===== config.mk =====
export PLATFORM = ihp-sg13g2
export DESIGN_NAME = mem_access_unit_flat
export DESIGN_NICKNAME = d
export VERILOG_FILES = /design/src/rtl/mem_access_unit_if.sv /design/src/rtl/mem_access_unit.sv /design/src/flat_wrapper.sv
export SDC_FILE = /design/constraint.sdc
export NUM_CORES = 1
export LEC_CHECK = 0
export ABC_AREA = 1
export BUFFER_PORTS_ARGS = -buffer_cell sg13g2_buf_2
export CAP_MARGIN = 0
export CORE_MARGIN = 25
export CORE_UTILIZATION = 48
export CTS_BUF_LIST = sg13g2_buf_8
export DETAILED_ROUTE_END_ITERATION = 7
export HOLD_SLACK_MARGIN = 0.1
export PLACE_DENSITY = 0.74
export SLEW_MARGIN = 40
export SYNTH_ARGS = -nofsm -noshare
export SYNTH_HDL_FRONTEND = slang
export SYNTH_SLANG_ARGS = --single-unit

===== constraint.sdc =====
create_clock -name clock -period 1.2 [get_ports clock]
set_input_delay 0.24 -clock clock [delete_from_list [all_inputs] [get_ports clock]]
set_output_delay 0.24 -clock clock [all_outputs]
set_load 0.02 [all_outputs]

===== src/rtl/mem_access_unit_if.sv =====
// Purpose : pipeline-request / word-memory bus seen by mem_access_unit.
// Ports   : req_* pipeline request, stall/rdata/rdata_valid/access_err response,
//           mem_* single-ported word memory (ren/wen/addr/din, combinational dout).
//           slave = the access unit, master = pipeline plus memory side.
interface mem_access_unit_if;
    logic        req_valid;
    logic        req_read;
    logic        req_write;
    logic [1:0]  req_size;
    logic        req_unsigned;
    logic [31:0] req_addr;
    logic [31:0] req_wdata;
    logic        stall;
    logic [31:0] rdata;
    logic        rdata_valid;
    logic        access_err;
    logic        mem_ren;
    logic        mem_wen;
    logic [31:0] mem_addr;
    logic [31:0] mem_din;
    logic [31:0] mem_dout;

    modport slave (
        input  req_valid, req_read, req_write, req_size, req_unsigned,
               req_addr, req_wdata, mem_dout,
        output stall, rdata, rdata_valid, access_err,
               mem_ren, mem_wen, mem_addr, mem_din
    );

    modport master (
        output req_valid, req_read, req_write, req_size, req_unsigned,
               req_addr, req_wdata, mem_dout,
        input  stall, rdata, rdata_valid, access_err,
               mem_ren, mem_wen, mem_addr, mem_din
    );
endinterface


===== src/rtl/mem_access_unit.sv =====
// Purpose : MEM-stage initiator turning lw/lh/lhu/lb/lbu/sw/sh/sb requests into
//           single-ported word-memory transactions (sub-word stores by read-modify-write).
// Ports   : clock, reset (sync, active-high); bus (mem_access_unit_if.slave) carrying
//           the pipeline request/response and the memory ren/wen/addr/din/dout signals.
module mem_access_unit #(
    parameter int unsigned MEM_WORDS_LOG2 = 10
) (
    input  logic                 clock,
    input  logic                 reset,
    mem_access_unit_if.slave     bus
);
    localparam int unsigned AW = MEM_WORDS_LOG2 + 2;   // in-range byte-address width

    typedef enum logic [2:0] {
        S_IDLE, S_LD, S_WR, S_RMW_RD, S_RMW_WR, S_RESP
    } state_e;

    state_e         state_q;
    logic [AW-1:0]  addr_q;
    logic [1:0]     size_q;
    logic           uns_q;
    logic [31:0]    wdata_q;
    logic [31:0]    merge_q;
    logic [31:0]    rdata_q;
    logic           rvalid_q;
    logic           err_q;

    logic           accept_c;
    logic           req_err_c;
    logic [7:0]     lane_b_c;
    logic [15:0]    lane_h_c;
    logic [31:0]    load_c;
    logic [31:0]    merge_c;
    logic           wen_c;

    assign accept_c = (state_q == S_IDLE) && bus.req_valid && (bus.req_read || bus.req_write);

    // Request legality, checked in priority order.
    always_comb begin
        req_err_c = 1'b0;
        if (bus.req_read && bus.req_write)                      req_err_c = 1'b1;
        else if (bus.req_size == 2'd3)                          req_err_c = 1'b1;
        else if (bus.req_size == 2'd1 && bus.req_addr[0])       req_err_c = 1'b1;
        else if (bus.req_size == 2'd2 && bus.req_addr[1:0] != 2'b00) req_err_c = 1'b1;
        else if (bus.req_addr[31:AW] != '0)                     req_err_c = 1'b1;
    end

    // Little-endian lane extraction and sign/zero extension for loads.
    assign lane_b_c = 8'(bus.mem_dout >> {addr_q[1:0], 3'b000});
    assign lane_h_c = 16'(bus.mem_dout >> {addr_q[1], 4'b0000});

    always_comb begin
        case (size_q)
            2'd0:    load_c = uns_q ? {24'd0, lane_b_c} : {{24{lane_b_c[7]}}, lane_b_c};
            2'd1:    load_c = uns_q ? {16'd0, lane_h_c} : {{16{lane_h_c[15]}}, lane_h_c};
            default: load_c = bus.mem_dout;
        endcase
    end

    // Read-modify-write merge: replace the addressed byte/half in the fetched word.
    always_comb begin
        merge_c = bus.mem_dout;
        if (size_q == 2'd0)
            merge_c[{addr_q[1:0], 3'b000} +: 8] = wdata_q[7:0];
        else
            merge_c[{addr_q[1], 4'b0000} +: 16] = wdata_q[15:0];
    end

    always_ff @(posedge clock) begin
        if (reset) begin
            state_q  <= S_IDLE;
            addr_q   <= '0;
            size_q   <= 2'd0;
            uns_q    <= 1'b0;
            wdata_q  <= '0;
            merge_q  <= '0;
            rdata_q  <= '0;
            rvalid_q <= 1'b0;
            err_q    <= 1'b0;
        end else begin
            rvalid_q <= 1'b0;
            case (state_q)
                S_IDLE: begin
                    if (accept_c) begin
                        addr_q  <= bus.req_addr[AW-1:0];
                        size_q  <= bus.req_size;
                        uns_q   <= bus.req_unsigned;
                        wdata_q <= bus.req_wdata;
                        if (req_err_c) begin
                            err_q    <= 1'b1;
                            rdata_q  <= '0;
                            rvalid_q <= 1'b1;
                            state_q  <= S_RESP;
                        end else if (bus.req_read) begin
                            state_q <= S_LD;
                        end else if (bus.req_size == 2'd2) begin
                            state_q <= S_WR;
                        end else begin
                            state_q <= S_RMW_RD;
                        end
                    end
                end
                S_LD: begin
                    rdata_q  <= load_c;
                    rvalid_q <= 1'b1;
                    state_q  <= S_RESP;
                end
                S_WR: begin
                    rvalid_q <= 1'b1;
                    state_q  <= S_RESP;
                end
                S_RMW_RD: begin
                    merge_q <= merge_c;
                    state_q <= S_RMW_WR;
                end
                S_RMW_WR: begin
                    rvalid_q <= 1'b1;
                    state_q  <= S_RESP;
                end
                S_RESP: begin
                    err_q   <= 1'b0;
                    state_q <= S_IDLE;
                end
                default: state_q <= S_IDLE;
            endcase
        end
    end

    // Memory strobes decode from state only; wen is also held off while reset is high.
    assign wen_c = ((state_q == S_WR) || (state_q == S_RMW_WR)) && !reset;

    assign bus.mem_ren  = (state_q == S_LD) || (state_q == S_RMW_RD);
    assign bus.mem_wen  = wen_c;
    assign bus.mem_addr = (state_q == S_IDLE) ? 32'd0 : 32'(addr_q[AW-1:2]);
    assign bus.mem_din  = !wen_c ? 32'd0 : ((state_q == S_WR) ? wdata_q : merge_q);

    // Combinational so the accepting cycle already freezes the pipeline.
    assign bus.stall = accept_c || (state_q == S_LD) || (state_q == S_WR) ||
                       (state_q == S_RMW_RD) || (state_q == S_RMW_WR);

    assign bus.rdata       = rdata_q;
    assign bus.rdata_valid = rvalid_q;
    assign bus.access_err  = err_q;
endmodule

===== src/flat_wrapper.sv =====
// flat-port wrapper written by rule: the top's interface ports become plain ports
module mem_access_unit_flat 
#(
    parameter int unsigned MEM_WORDS_LOG2 = 10
)
  (clock, reset, bus_req_valid, bus_req_read, bus_req_write, bus_req_size, bus_req_unsigned, bus_req_addr, bus_req_wdata, bus_mem_dout, bus_stall, bus_rdata, bus_rdata_valid, bus_access_err, bus_mem_ren, bus_mem_wen, bus_mem_addr, bus_mem_din);
  mem_access_unit_if bus_i ();
  input  logic clock;
  input  logic reset;
  input wire logic [$bits(bus_i.req_valid)-1:0] bus_req_valid;
  input wire logic [$bits(bus_i.req_read)-1:0] bus_req_read;
  input wire logic [$bits(bus_i.req_write)-1:0] bus_req_write;
  input wire logic [$bits(bus_i.req_size)-1:0] bus_req_size;
  input wire logic [$bits(bus_i.req_unsigned)-1:0] bus_req_unsigned;
  input wire logic [$bits(bus_i.req_addr)-1:0] bus_req_addr;
  input wire logic [$bits(bus_i.req_wdata)-1:0] bus_req_wdata;
  input wire logic [$bits(bus_i.mem_dout)-1:0] bus_mem_dout;
  output wire logic [$bits(bus_i.stall)-1:0] bus_stall;
  output wire logic [$bits(bus_i.rdata)-1:0] bus_rdata;
  output wire logic [$bits(bus_i.rdata_valid)-1:0] bus_rdata_valid;
  output wire logic [$bits(bus_i.access_err)-1:0] bus_access_err;
  output wire logic [$bits(bus_i.mem_ren)-1:0] bus_mem_ren;
  output wire logic [$bits(bus_i.mem_wen)-1:0] bus_mem_wen;
  output wire logic [$bits(bus_i.mem_addr)-1:0] bus_mem_addr;
  output wire logic [$bits(bus_i.mem_din)-1:0] bus_mem_din;
  assign bus_i.req_valid = bus_req_valid;
  assign bus_i.req_read = bus_req_read;
  assign bus_i.req_write = bus_req_write;
  assign bus_i.req_size = bus_req_size;
  assign bus_i.req_unsigned = bus_req_unsigned;
  assign bus_i.req_addr = bus_req_addr;
  assign bus_i.req_wdata = bus_req_wdata;
  assign bus_i.mem_dout = bus_mem_dout;
  assign bus_stall = bus_i.stall;
  assign bus_rdata = bus_i.rdata;
  assign bus_rdata_valid = bus_i.rdata_valid;
  assign bus_access_err = bus_i.access_err;
  assign bus_mem_ren = bus_i.mem_ren;
  assign bus_mem_wen = bus_i.mem_wen;
  assign bus_mem_addr = bus_i.mem_addr;
  assign bus_mem_din = bus_i.mem_din;
  mem_access_unit #(.MEM_WORDS_LOG2(MEM_WORDS_LOG2)) u_core (.clock(clock), .reset(reset), .bus(bus_i));
endmodule

# ---- Word level (Yosys, flattened, before mapping)
# Cells that the tools add are included.
dict set report totals {
  reg_bits 116
  input_bits 104
  out_inout_bits 101
  wordCells 80
}
dict set report op_classes {
  addsub 2
  n_eq_ne 11
  n_shift 6
  n_mux 28
  reduce_logical 24
}
# cell count
set ops {}
lappend ops {{$mux 32} 7}
lappend ops {{$pmux 32 s2} 2}
lappend ops {{$bwmux 32} 2}
lappend ops {{$shift 16x7->32 const A} 1}
lappend ops {{$shift 8x7->32 const A} 1}
lappend ops {{$shiftx 16x7->32} 1}
lappend ops {{$shiftx 8x7->32} 1}
lappend ops {{$shr 32x5->16} 1}
lappend ops {{$shr 32x5->8} 1}
lappend ops {{$reduce_bool 20->1} 1}
lappend ops {{$neg 5->7} 2}
lappend ops {{$mux 1} 10}
lappend ops {{$mux 10} 1}
lappend ops {{$mux 3} 3}
lappend ops {{$pmux 3 s3} 1}
lappend ops {{$logic_or 1x1->1} 7}
lappend ops {{$eq 3x2->1 const B} 2}
lappend ops {{$eq 3x3->1 const B} 2}
lappend ops {{$logic_and 1x1->1} 6}
lappend ops {{$reduce_and 3->1} 2}
lappend ops {{$reduce_bool 2->1} 3}
lappend ops {{$eq 2x1->1 const B} 2}
lappend ops {{$eq 2x2->1 const B} 2}
lappend ops {{$ne 2x1->1 const B} 2}
lappend ops {{other kinds (7)} 8}

# ---- Logic depth before layout (Yosys ltp)
# Gate-level depths: netlist of the first run.
dict set report logic_depth {
  depth_word 9
  mapped_depth 12
  ltp_nobuf 9
}

# ---- Worst setup path after synthesis of the first run
# OpenSTA, ideal clock, no wires.
dict set report synth_timing {
  kind {register -> output}
  start {register u_core.state_q[1]}
  end {output bus_mem_din[10]}
  arrival_ns 0.999
  t_required_ns 0.960
  slack_ns -0.039
  stages_incl_launch_ff 8
  n_path_buf 1
  path_cell_list {dfrbpq_1 -> inv_2 -> nor3_1 -> a21oi_1 -> nor2_1 -> inv_1 -> buf_2 -> nor2_1}
}
dict set report synth_between {
  elab_chain_len 4
  elab_cells_between_ends 6
  classes_between {eq/ne (2); mux (2); reduce/logical (2)}
}
# element line
set synth_rtl {}
lappend synth_rtl {{start, declared} mem_access_unit.sv:18} ;# state_e state_q;
lappend synth_rtl {{start signal, assigned} mem_access_unit.sv:71} ;# state_q <= S_IDLE;
lappend synth_rtl {{start signal, assigned} mem_access_unit.sv:93} ;# state_q <= S_RESP;
lappend synth_rtl {{start signal, assigned} mem_access_unit.sv:95} ;# state_q <= S_LD;
lappend synth_rtl {{$eq 3x2->1 or $eq 3x3->1 (tied branches)} mem_access_unit.sv:130} ;# assign wen_c = ((state_q == S_WR) || (state_q == S_RMW_WR)) && !reset;
lappend synth_rtl {{$logic_or 1x1->1 (*)} mem_access_unit.sv:130}
lappend synth_rtl {{$logic_and 1x1->1 (*)} mem_access_unit.sv:130}
lappend synth_rtl {{net bus_mem_wen} flat_wrapper.sv:23} ;# output wire logic [$bits(bus_i.mem_wen)-1:0] bus_mem_wen;
lappend synth_rtl {{$mux 32 (*)} mem_access_unit.sv:135} ;# assign bus.mem_din = !wen_c ? 32'd0 : ((state_q == S_WR) ? wdata_q : merge_q);
lappend synth_rtl {{end, declared} flat_wrapper.sv:25} ;# output wire logic [$bits(bus_i.mem_din)-1:0] bus_mem_din;
# The timed path passes the listed nets; every way through them passes the cells marked *.

# ---- Worst setup path in the final report of the first run
dict set report layout_timing {
  start {register u_core.state_q[1]}
  end {output bus_mem_din[13]}
}
dict set report layout_between {
  elab_chain_len 4
  elab_cells_between_ends 6
  classes_between {eq/ne (2); mux (2); reduce/logical (2)}
}
# element line
set layout_rtl {}
lappend layout_rtl {{$eq 3x2->1 or $eq 3x3->1 (tied branches)} {mem_access_unit.sv:130, mem_access_unit.sv:135}}
lappend layout_rtl {{$logic_or 1x1->1} mem_access_unit.sv:130}
lappend layout_rtl {{$logic_and 1x1->1} mem_access_unit.sv:130}
lappend layout_rtl {{$mux 32 (*)} mem_access_unit.sv:135}
# Mark *: on every way between the ends. The rest lies on a longest branch, timed or not.

==> results of run 1 <==
[through the flow]
stage | util (%) | hold slack [ns] | setup TNS [ns]
finish | 72.16 | 0.1323 | -10.98
global route | 72.16 | 0.1099 | -17.87
CTS | 68.45 | 0.1246 | -11.20
detailed placement | 61.42 | 0.2806 | -0.4922
global placement | 61.39 | 0.2798 | -0.04274
floorplan | - | 0.2667 | 0
[state kept, by name (all words and copies together), names as in the netlist]
register,flops
u_core.wdata_q,32
u_core.bus.rdata,32
u_core.state_q,3
u_core.addr_q,12
u_core.bus.access_err,1
u_core.uns_q,1
u_core.merge_q,32
u_core.bus.rdata_valid,1
u_core.size_q,2
[cell families after synthesis]
group,share of synthesized area (%)
compound gates,25.78
buf+inv,12.05
flops,43.38
other cells,0.1108
simple gates,18.67
[metal layers]
layer | global-route usage [%] | vias to the layer above
Metal5 | 0 | -
Metal1 | - | 4035
Metal3 | 15.96 | 295
Metal2 | 25.95 | 3516
Metal4 | 0.2387 | 0
[timing repair]
item | 4_1_cts | 5_1_grt
pin swaps | 15 | 26
endpoints found under the setup margin | 49 | 151
hold buffers | 0 | 0
setup buffers | 12 | 5
resized for setup | 92 | 117
[cells in the final DEF, fill, tap and decap left out, types with 13 or more instances in the layout]
cell      synthesis  layout
a21o_1           17      17
a21oi_1         113      83
a21oi_2          30      60
a221oi_1         40      40
a22oi_1          23      23
buf_1            54      86
buf_16            0      13
buf_2            26     192
buf_4             8      13
buf_8             8     108
dfrbpq_1        116     111
inv_1            86      95
inv_2            16      19
nand2_1          70      67
nand2_2          16      19
nand3_1          50      50
nor2_1          100      62
nor2_2           13      51
nor2b_1          21      13
nor3_1           19      13
o21ai_1          96      96
tiehi             1     116
tielo             1      22
[critical path: cells and delay by family, from the launching register on]
kind	cells	cell delay (ns)
compound gates	1	0.09
buf+inv	5	0.42
flops	1	0.19
simple gates	3	0.24
[power breakdown]
| part | switching (W) | total, W | internal (W) |
|---|---|---|---|
| Clock | 0.00142 | 0.00443 | 0.00301 |
| Sequential | 0.000215 | 0.00609 | 0.00587 |
| Combinational | 0.00196 | 0.00354 | 0.00157 |
[cell type report]
type / count / area share [%]
repair buffers: 363 / 23.49
tie cells: 138 / 5.186
clock buffers: 49 / 5.985
inverters: 107 / 3.373
flip-flops and latches: 116 / 29.47
multi-input cells: 615 / 32.15
clock inverters: 12 / 0.3382
[worst paths after layout]
kind	from	endpoint	slack [ns]	depth (start not counted)
worst max register to register	u_core.state_q[0]	u_core.bus.rdata[20]	-0.08	14
worst min register to register	u_core.wdata_q[19]	u_core.wdata_q[19]	0.28	2
worst max-delay path	u_core.state_q[1]	bus_mem_din[13]	-0.28	9
worst min-delay path	bus_req_wdata[21]	u_core.wdata_q[21]	0.13	3
==> results.py, run 1 <==
metrics = {
    "status": {
        "status": "finished with violations",
        "violations": "fanout limit, setup timing",
    },
    "power": {
        "p_per_area_nw_per_um2": 727.6,
        "leakagePower_nw": 618.7,
        "vdd_ir_drop_max_mv": 18.85,
        "p_total_w": 0.01405,
    },
    "synth": {
        "synth_area_um2": 13100,
        "synth_top_cell_area_share_pct": 43.38,
        "yosysTopAreaCell": "dfrbpq_1",
        "yosysWarningCount": 1,
        "netlist_instances": 936,
        "synth_area_leaders": "dfrbpq_1 (43%), a21oi_1 (7.8%), o21ai_1 (6.6%)",
        "yosys.cell_count.top_type": "dfrbpq_1",
        "synth.distinct_cells": 28,
        "synthFlopType": "dfrbpq_1",
        "ys_seq_area_share_pct": 43.38,
        "synth_commonest_cells": "dfrbpq_1 (116), a21oi_1 (113), nor2_1 (100)",
        "syn-mean-instance-area_um2": 14.00,
        "ys_ff_latch": 116,
    },
    "sta": {
        "fin_worst_skew_ns": 0.005750,
        "hold_viol_final": 0,
        "finalWorstSetupSlack_ns": -0.2766,
        "drv_fanout": 1,
        "period_minus_slack_ns": 1.477,
        "rsz0062_at_grt": "yes",
        "post-route-period-util_pct": 123.0,
        "max_slew_margin_pct": 89.81,
        "max_freq_ghz": 0.6772,
        "setup_violations": 72,
        "maxSlewViolCount": 0,
        "tightest_slew_ns": 0.2554,
    },
    "detailed_routing": {
        "drc_errors": 0,
        "drt-initial-drc-count": 602,
        "vias": 7846,
        "wl_metal2_mm": 20.51,
        "viasPerCell": 5.604,
        "wl_metal4_mm": 1.787,
        "drt.antenna.violating_nets": 0,
        "finalWirelength_mm": 38.04,
        "top_layer_used": "Metal4",
        "wl_metal3_mm": 15.73,
        "avgRoutedWirePerCell_um": 27.17,
        "dr.pass1.iters": 5,
    },
    "worst_setup_path": {
        "crit_path_max_fanout": 8,
        "cp_slowest_cell": "dfrbpq_2",
        "endpoint_kind": "output pin",
        "path_cells": "inv_2 > nor3_2 > buf_8 > buf_16 > buf_8 > nor2_1 > a21oi_2 > nor2_2 > buf_8",
        "crit_top_cell": "buf_8",
        "crit_arrival_ns": 1.24,
        "required_ns": 0.96,
        "crit_path_max_incr_delay_ns": 0.19,
        "startpoint_type": "register",
        "crit_type": "reg2out",
    },
    "placement": {
        "post-dp-hpwl_mm": 29.27,
        "dp_cells": 1326,
        "dp_slack_ns": -0.04132,
        "place_area_um2": 16440,
        "gp_congestion": 0.5628,
        "port_buffers": 182,
    },
    "final_layout": {
        "nFillCells": 1294,
        "final_cells": 1400,
        "regArea_um2": 5692,
        "fin_nets": 1494,
        "drive_above_1_share_pct": 35.79,
        "antenna-diode-count": 0,
        "syn2layout_area_growth_pct": 47.41,
        "multi_input_area_um2": 6209,
        "final_cell_area_um2": 19310,
    },
    "die": {
        "die_h_um": 215.2,
        "start_util_pct": 48.95,
        "die_x_um": 215.2,
        "taps": 0,
        "boundaryPins": 205,
        "rows": 43,
        "coreArea_um2": 26760,
        "dieArea_um2": 46310,
    },
    "cts": {
        "insertion_delay_ns": 0.30,
        "htreeDepth": 5,
        "clk_path_buf_depth": 3,
        "cts_sinks": 116,
        "cts_tree": "built",
        "cts.reportedPaths.clkPinSlew_ns": 0.02,
        "numCtsBuffers": 49,
        "clockRootBuffer": "buf_8",
    },
    "global_routing": {
        "grtUsageTotal_pct": 10.26,
        "grt_pass1_vias": 7876,
        "antenna_found_initial": 0,
        "grt_start_max_net_pins": 17,
        "grt_pass1_wl_mm": 53.70,
        "grt_overflow": 0,
    },
    "flow_run": {
        "cap_viol_max_count": 0,
    },
    "worst_hold_path": {
        "hold_class": "in2reg",
    },
}
Power figures use the tool's default switching activity.
==> run 2: changes to the inputs <==
--- a/config.mk
+++ b/config.mk
@@ -9,11 +9,11 @@
 export BUFFER_PORTS_ARGS = -buffer_cell sg13g2_buf_2
 export CAP_MARGIN = 0
 export CORE_MARGIN = 25
-export CORE_UTILIZATION = 48
+export CORE_UTILIZATION = 52
 export CTS_BUF_LIST = sg13g2_buf_8
 export DETAILED_ROUTE_END_ITERATION = 7
 export HOLD_SLACK_MARGIN = 0.1
-export PLACE_DENSITY = 0.74
+export PLACE_DENSITY = 0.79
 export SLEW_MARGIN = 40
 export SYNTH_ARGS = -nofsm -noshare
 export SYNTH_HDL_FRONTEND = slang
==> results.py, run 2 (synthesis gave the netlist of run 1 again) <==
metrics = {
    "power": {
        "leakagePower_nw": 516.3,
        "vdd_ir_drop_max_mv": 42.45,
        "p_per_area_nw_per_um2": 728.7,
    },
    "sta": {
        "rsz0062_at_grt": "yes",
        "post-route-period-util_pct": 129.3,
        "maxSlewViolCount": 0,
        "tightest_slew_ns": 0.2536,
        "max_slew_margin_pct": 89.89,
        "drv_fanout": 1,
        "fin_worst_skew_ns": 0.01011,
        "hold_viol_final": 0,
        "setup_violations": 45,
        "max_freq_ghz": 0.6445,
        "finalWorstSetupSlack_ns": -0.3515,
        "period_minus_slack_ns": 1.552,
    },
    "placement": {
        "gp_congestion": 0.5652,
        "place_area_um2": 16300,
        "port_buffers": 182,
        "post-dp-hpwl_mm": 29.16,
    },
    "detailed_routing": {
        "drc_errors": 0,
        "avgRoutedWirePerCell_um": 27.97,
        "drt.antenna.violating_nets": 0,
        "vias": 7965,
        "dr.pass1.iters": 5,
        "drt-initial-drc-count": 548,
        "viasPerCell": 5.730,
        "finalWirelength_mm": 38.87,
    },
    "die": {
        "coreArea_um2": 24470,
        "rows": 41,
        "die_x_um": 208.7,
        "taps": 0,
        "start_util_pct": 53.53,
        "die_h_um": 208.7,
        "boundaryPins": 205,
        "dieArea_um2": 43560,
    },
    "worst_setup_path": {
        "crit_path_max_fanout": 8,
        "required_ns": 0.96,
        "startpoint_type": "register",
        "crit_arrival_ns": 1.31,
        "crit_type": "reg2out",
        "endpoint_kind": "output pin",
        "r2r_slack_ns": 0,
    },
    "cts": {
        "cts.reportedPaths.clkPinSlew_ns": 0.02,
        "cts_tree": "built",
        "clockRootBuffer": "buf_8",
        "htreeDepth": 5,
        "numCtsBuffers": 49,
        "cts_sinks": 116,
        "insertion_delay_ns": 0.31,
        "clk_path_buf_depth": 3,
    },
    "global_routing": {
        "grtUsageTotal_pct": 11.08,
        "antenna_found_initial": 0,
        "grt_start_max_net_pins": 17,
        "grt_overflow": 0,
        "grt_pass1_wl_mm": 54.04,
        "grt_pass1_vias": 7731,
    },
    "final_layout": {
        "drive_above_1_share_pct": 33.53,
        "final_util_pct": 76.86,
        "syn2layout_area_growth_pct": 43.59,
        "final_cell_area_um2": 18810,
        "fin_nets": 1484,
        "layout.cells.most_common": "buf_2",
        "antenna-diode-count": 0,
        "final_cell_mix": "buf_2 (193), tiehi (116), dfrbpq_1 (112), inv_1 (96), o21ai_1 (96)",
    },
    "flow_run": {
        "cap_viol_max_count": 0,
    },
    "status": {
        "status": "finished with violations",
        "violations": "fanout limit, setup timing",
    },
    "worst_hold_path": {
        "hold_class": "in2reg",
    },
}
## run 2: cell count changes in the layout (fill, tap and decap cells not counted), moves of 8 or more
cell / previous run / this run
a21oi_2: 60 / 52
nor2_1: 62 / 70
nor2_2: 51 / 43
a21oi_1: 83 / 91
buf_8: 108 / 92
## run 2: report_power, final
| group | internal (W) | switching, W | total [W] |
|---|---|---|---|
| Sequential | 0.00587 | 0.000219 | 0.00609 |
| Combinational | 0.00127 | 0.00190 | 0.00317 |
| Clock | 0.00301 | 0.00144 | 0.00445 |
## run 2: routing by layer
metal	vias to the layer above	routed length (um)	global-route usage (%)
Metal1	4025	-	-
Metal2	3548	20280	27.97
Metal3	384	16000	17.06
Metal4	8	2562	0.5328
Metal5	-	28	0
## run 2: critical path, cell delays in order, from the launching register on
cell      delay [ns]
dfrbpq_2        0.19
inv_2           0.04
nor3_2          0.16
buf_8           0.13
buf_16          0.09
buf_8           0.07
nor2_1          0.03
a21oi_1         0.11
nor2_2          0.07
buf_2           0.10
## run 2: cell type report
class | instances | area, um2
tie cells | 138 | 1002
repair buffers | 353 | 4119
fillers | 1046 | 5665
inverters | 107 | 656.8
clock inverters | 12 | 65.32
flip-flops and latches | 116 | 5690
multi-input cells | 615 | 6122
clock buffers | 49 | 1156
## run 2: through the flow
stage                     setup TNS, ns  setup WS, ns  instances  hold WS [ns]  power, W
final                            -11.15       -0.3515       1390        0.1383   0.01371
after global routing             -16.37       -0.4460       1390        0.1036   0.01423
after CTS                        -11.12       -0.3199       1387        0.1196   0.01347
after detailed placement         -2.362      -0.09057       1315        0.2790  0.008940
after global placement          -0.7845      -0.04321       1314        0.2765  0.008866
after floorplan                       0       0.04619       1072        0.2667  0.007926
## run 2: worst paths after layout
kind / cells past startpoint / to / startpoint
setup / recovery: 9 / bus_mem_din[8] / u_core.state_q[1]
hold / removal: 3 / u_core.addr_q[4] / bus_req_addr[4]
setup reg to reg: 10 / u_core.wdata_q[22] / u_core.state_q[2]
hold reg to reg: 2 / u_core.wdata_q[31] / u_core.wdata_q[31]
## run 2: timing repair
item                       4_1_cts  5_1_grt
setup buffers                   13        4
pin swaps                       15       17
gates resized for setup         54      112
hold buffers                     0        0
setup endpoints to repair       55      133
==> run 3: changes to the inputs <==
--- a/config.mk
+++ b/config.mk
@@ -6,14 +6,16 @@
 export NUM_CORES = 1
 export LEC_CHECK = 0
 export ABC_AREA = 1
-export BUFFER_PORTS_ARGS = -buffer_cell sg13g2_buf_2
 export CAP_MARGIN = 0
+export CORE_ASPECT_RATIO = 1.25
 export CORE_MARGIN = 25
 export CORE_UTILIZATION = 52
 export CTS_BUF_LIST = sg13g2_buf_8
+export CTS_CLUSTER_DIAMETER = 40
 export DETAILED_ROUTE_END_ITERATION = 7
+export DONT_BUFFER_PORTS = 1
 export HOLD_SLACK_MARGIN = 0.1
-export PLACE_DENSITY = 0.79
+export PLACE_DENSITY = 0.69
 export SLEW_MARGIN = 40
 export SYNTH_ARGS = -nofsm -noshare
 export SYNTH_HDL_FRONTEND = slang
==> results.py, run 3 (synthesis gave the netlist of run 1 again) <==
metrics = {
    "worst_setup_path": {
        "r2r_start": "u_core.state_q[0]",
        "crit_type": "reg2out",
        "startpoint_type": "register",
        "crit_arrival_ns": 1.24,
        "required_ns": 0.96,
        "critPathLaunch": "u_core.state_q[1]",
        "endpoint_kind": "output pin",
        "crit_path_max_fanout": 8,
    },
    "detailed_routing": {
        "drt-initial-drc-count": 592,
        "viasPerCell": 5.973,
        "dr.pass1.iters": 5,
        "avgRoutedWirePerCell_um": 29.54,
        "finalWirelength_mm": 37.73,
        "wl_metal2_mm": 19.65,
        "vias": 7628,
        "drt.antenna.violating_nets": 0,
        "wl_metal3_mm": 16.17,
        "wl_metal4_mm": 1.911,
        "top_layer_used": "Metal4",
        "drc_errors": 0,
    },
    "die": {
        "rows": 46,
        "die_x_um": 192.0,
        "taps": 0,
        "start_util_pct": 53.39,
        "coreArea_um2": 24540,
        "die_h_um": 227.5,
        "boundaryPins": 205,
        "dieArea_um2": 43660,
    },
    "final_layout": {
        "syn2layout_area_growth_pct": 39.85,
        "drive_above_1_share_pct": 26.94,
        "final_cell_area_um2": 18320,
        "antenna-diode-count": 0,
        "layout.cells.most_common": "tiehi",
        "fin_nets": 1371,
        "final_cell_mix": "tiehi (116), dfrbpq_1 (111), buf_8 (97), o21ai_1 (96), inv_1 (95)",
        "nFillCells": 1077,
    },
    "cts": {
        "clk_path_buf_depth": 3,
        "cts_sinks": 116,
        "cts.reportedPaths.clkPinSlew_ns": 0.02,
        "clockRootBuffer": "buf_8",
        "insertion_delay_ns": 0.31,
        "cts_tree": "built",
        "numCtsBuffers": 49,
        "htreeDepth": 5,
    },
    "power": {
        "power_frac_seq_pct": 45.4,
        "vdd_ir_drop_max_mv": 16.56,
        "p_int_w": 0.01015,
        "p_sw_share_pct": 25.76,
        "comb_power_share_pct": 21.9,
        "p_per_area_nw_per_um2": 746.4,
        "p_clk_share_pct": 32.7,
        "net-switching-power_w": 0.003522,
        "leakagePower_nw": 542.9,
    },
    "placement": {
        "gp_congestion": 0.5826,
        "post-dp-hpwl_mm": 27.91,
        "dp_slack_ns": -0.08751,
        "port_buffers": 0,
        "place_area_um2": 14870,
    },
    "global_routing": {
        "grt_pass1_wl_mm": 54.24,
        "grtUsageTotal_pct": 11.18,
        "grt_overflow": 0,
        "grt_pass1_vias": 7376,
        "antenna_found_initial": 0,
        "grt_start_max_net_pins": 54,
    },
    "worst_hold_path": {
        "hold_class": "in2reg",
        "min-delay-start": "reset",
    },
    "sta": {
        "max_freq_ghz": 0.6734,
        "post-route-period-util_pct": 123.7,
        "rsz0062_at_grt": "yes",
        "fin_worst_skew_ns": 0.01327,
        "fin_setup_tns_ns": -10.26,
        "holdWs_ns": -0.01097,
        "tightest_slew_ns": 0.2409,
        "period_minus_slack_ns": 1.485,
        "max_slew_margin_pct": 90.39,
        "setup_violations": 72,
        "finalWorstSetupSlack_ns": -0.2850,
        "drv_fanout": 1,
        "maxSlewViolCount": 0,
        "hold_viol_final": 14,
    },
    "flow_run": {
        "cap_viol_max_count": 0,
    },
    "status": {
        "violations": "hold timing, fanout limit, setup timing",
        "status": "finished with violations",
    },
}
## run 3: final cells by class
cell class / count / area (um2) / area share [%]
Sequential cell: 116 / 5692 / 31.07
Clock inverter: 12 / 65.32 / 0.3565
Timing Repair Buffer: 240 / 3531 / 19.27
Inverter: 107 / 655.0 / 3.575
Clock buffer: 49 / 1156 / 6.309
Multi-Input combinational cell: 615 / 6220 / 33.95
Tie cell: 138 / 1002 / 5.467
## run 3: per-stage QoR
step	utilization, %	cells	hold WS [ns]	total power [W]
after global routing	74.66	1277	-0.04498	0.01420
final	74.66	1277	-0.01097	0.01367
after detailed placement	60.60	1144	0.2798	0.008579
after global placement	60.57	1143	0.2773	0.008532
after floorplan	-	1072	0.2667	0.007926
after CTS	71.44	1254	0.004676	0.01339
## run 3: critical path: stages, from the launching register on
cell,delay (ns)
dfrbpq_2,0.19
inv_4,0.03
nor3_2,0.14
buf_8,0.14
buf_16,0.08
buf_1,0.08
nor2_1,0.05
a21oi_1,0.08
nor2_1,0.05
buf_2,0.10
## run 3: worst paths after layout
check	to	slack, ns	cells after the start
setup / recovery	bus_mem_din[9]	-0.28	9
hold / removal	u_core.bus.rdata[9]	-0.01	1
setup reg to reg	u_core.bus.rdata[11]	-0.04	12
hold reg to reg	u_core.wdata_q[16]	0.29	2
## run 3: power by group through the flow
stage	sequential [W]	combinational, W	clock [W]
final	0.00621	0.00299	0.00447
after global routing	0.00625	0.00325	0.00470
after CTS	0.00621	0.00269	0.00449
after detailed placement	0.00624	0.00234	0
after global placement	0.00623	0.00230	0
after floorplan	0.00612	0.00181	0
## run 3: per-layer routing
| layer | GRT usage [%] | vias up |
|---|---|---|
| Metal3 | 17.00 | 276 |
| Metal1 | - | 3776 |
| Metal4 | 0.3062 | 0 |
| Metal2 | 28.69 | 3576 |
| Metal5 | 0 | - |
## run 3: what timing repair did
action                                  in CTS  in global routing
endpoints found under the hold margin       90                 52
endpoints found under the setup margin      53                124
gates resized for setup                     95                 97
cloned                                       0                  0
setup buffers                                9                 22
hold buffers                                41                  5
pin swaps                                   18                 38
